$ cat src/rtl/adder_chk_dly.sv
// Lat-stage shift line of packed entries; the MSB is the valid bit, cleared by flush_i.
module adder_chk_dly #(
    parameter int unsigned Lat   = 1,
    parameter int unsigned Width = 8
) (
    input  logic             clk,
    input  logic             rst,
    input  logic             flush_i,
    input  logic [Width-1:0] data_i,
    output logic [Width-1:0] data_o
);

    logic [Width-1:0] stage_q [Lat];
    logic [Width-1:0] stage_d [Lat];

    always_comb begin
        stage_d[0] = data_i;
        for (int unsigned i = 1; i < Lat; i++) begin
            stage_d[i] = stage_q[i-1];
        end
        // Flush also kills the entry being shifted in on the same edge.
        if (flush_i) begin
            for (int unsigned i = 0; i < Lat; i++) begin
                stage_d[i][Width-1] = 1'b0;
            end
        end
    end

    always_ff @(posedge clk) begin
        if (rst) begin
            for (int unsigned i = 0; i < Lat; i++) begin
                stage_q[i] <= '0;
            end
        end else begin
            for (int unsigned i = 0; i < Lat; i++) begin
                stage_q[i] <= stage_d[i];
            end
        end
    end

    assign data_o = stage_q[Lat-1];

endmodule

$ cat config.mk
export PLATFORM = ihp-sg13g2
export DESIGN_NAME = adder_chk_dly
export DESIGN_NICKNAME = d
export VERILOG_FILES = /design/src/rtl/adder_chk_dly.sv
export SDC_FILE = /design/constraint.sdc
export NUM_CORES = 1
export LEC_CHECK = 0
export BUFFER_PORTS_ARGS = -buffer_cell sg13g2_buf_2
export CAP_MARGIN = 20
export CORE_AREA = 18 18 81 84
export DETAILED_ROUTE_END_ITERATION = 16
export DIE_AREA = 0 0 99 102
export GPL_ROUTABILITY_DRIVEN = 0
export GPL_TIMING_DRIVEN = 1
export PLACE_DENSITY = 0.33
export SLEW_MARGIN = 20
export SYNTH_ARGS = -nofsm -noshare
export SYNTH_HDL_FRONTEND = slang
export SYNTH_SLANG_ARGS = --single-unit
$ cat constraint.sdc
create_clock -name clk -period 0.8 [get_ports clk]
set_input_delay 0.12 -clock clk [delete_from_list [all_inputs] [get_ports clk]]
set_output_delay 0.12 -clock clk [all_outputs]
set_load 0.02 [all_outputs]
==> metrics.txt <==
Max-slew headroom=a little over nine tenths; design area=between 700 and 800 µm²; CTS buffer count=3; Detailed Routing Iterations Pass 1=2; Initial Util=12.1%; CP peak stage delay=0.18 ns; Required @ worst endpoint=~0.68 ns; Yosys warnings=1; total vias in the final route=170; PostCTS Resize Cnt=0; Die Y-Extent=just over 100 µm; final setup violation count=0; WP data arrival=between 0.4 and 0.5 ns; Clock transition at path regs=roughly 0.05 ns; critical path endpoint category=primary output; DIE AREA=10,100 µm²; synth top area cells=dfrbpq_1, nor2b_1, nor3_2; IO buf count=18; number of global-route vias before repair=between 150 and 200; Pleak=about 210 nW; post-synth cell types=5; Startpoint Class=flip-flop; RSZ-0062 raised after global routing=no; fmax=about 1800 MHz; Yosys top cell area share=between 80% and 90%; Slew @ Worst Pin=0.0848 ns; Final Hold Fails=0; worst hold path class=input pin to flip-flop; Final ANT Viol Nets=0; WL/cell=22.8 µm; post-route minimum period=between 0.5 and 0.6 ns; CTS Hold Bufs=0; post-synth top area cell=dfrbpq_1; max reg flops=8; pins over their fanout limit=0; critical-path cell list=buf_2; Tcrit/Tclk final=68.9%; total track usage=~1.7%; setup ws final=between 0.2 and 0.25 ns; sequential-to-total area share from yosys stat=between 80 and 90%; placement-stage cell area=between 600 and 700 µm²; share of cells above drive strength 1=47.8%; post-synthesis register bit count=8; worst setup path category=flip-flop to primary output; Clock Path Buffers=2; tap cells=0; CTS root buf=buf_2; status=completed; nets=59; Synth Flop Type=dfrbpq_1; family with the most delay on the worst path=flip-flops; H-tree levels=1; Reg with most FFs=stage_q; grt total ovfl=0; Synth Area per Inst=26.9 µm²; ant diodes=0; Slew Limit Fails=0; first-pass GRT wire length=approximately 1500 µm; overall routed net length=1050 µm; PD cells=between 1000 and 1500 nW/µm²; top-count cell post-synth=dfrbpq_1; commonest cells in the netlist=dfrbpq_1, nor2b_1, inv_1, nor3_2, tiehi; routed vias/inst=3.70; core area=approximately 4000 µm²; largest net degree at the start of global routing=9; Max IR drop VDD=around 0.0016 V; Top Registers=stage_q x8; Fin Setup TNS=0 ns; Row Count=17; TritonCTS clock tree=built; Place WS=between 0.3 and 0.4 ns; total power=778 µW; worst-path fanout max=1; slowest cell on the critical path=dfrbpq_1; synth-to-layout area growth=49.8%; Top-Level Pins=19; Post-CTS Setup Bufs=0; Core Util, Final=between 10% and 20%; Netlist Area Pre-Place=roughly 480 µm²; # Max-Cap Violations=0; Buf+Inv Stages, Crit Path=1; Mapped Cells=18; die span in x=99 µm; # DRC=0; Sinks on Clock Net=8; 1st-iter DRT viols=7; initial antenna violation count=0
metrics by stage:
| stage | std cells | hold slack, ns |
|---|---|---|
| after floorplan | 25 | 0.173 |
| after global placement | 43 | 0.245 |
| after detailed placement | 43 | 0.244 |
| after CTS | 46 | 0.0748 |
| after global routing | 46 | 0.0613 |
| final | 46 | 0.0796 |
power by group:
group / internal (mW) / switching (mW) / total (mW)
logic: 0.0303 / 0.0297 / 0.0600
clock network: 0.0741 / 0.0833 / 0.158
registers: 0.558 / 0.00256 / 0.560
cell usage in the layout, fill, tap and decap left out, drive strengths merged:
cell type and instances:
nor3 1, inv 1, buf 21, nor2b 7
dfrbpq 8, tiehi 8
worst paths after layout:
check | from | endpoint | slack, ns | depth (start not counted)
worst max-delay path | stage_q[0][5] | data_o[5] | 0.25 | 1
worst min-delay path | flush_i | stage_q[0][7] | 0.08 | 2
layer usage:
metal / wire length [µm] / part of all wire (%) / track usage (%) / vias to the layer above
Metal1: - / - / - / 109
Metal2: 528 / 50 / 3.53 / 61
Metal3: 520 / 50 / 3.16 / 0
Metal4: 0 / 0 / 0 / 0
Metal5: 0 / 0 / 0 / -
area by class of cell:
cell class | instances | area, µm²
fill | 300 | 3280
sequential | 8 | 392
timing repair buffer | 18 | 163
multi-input combinational | 8 | 79.8
tie | 8 | 58.1
clock buffer | 3 | 27.2
inverter | 1 | 5.44
cells by family (layout without fill, tap and decap cells):
family | Yosys count | after routing | share of synthesized area (%)
other | 1 | 8 | 1.50
buffers and inverters | 1 | 22 | 1.12
AND/OR/NAND/NOR | 8 | 8 | 16.5
flip-flops | 8 | 8 | 80.9
No activity file was read; power rests on OpenSTA's default activity.
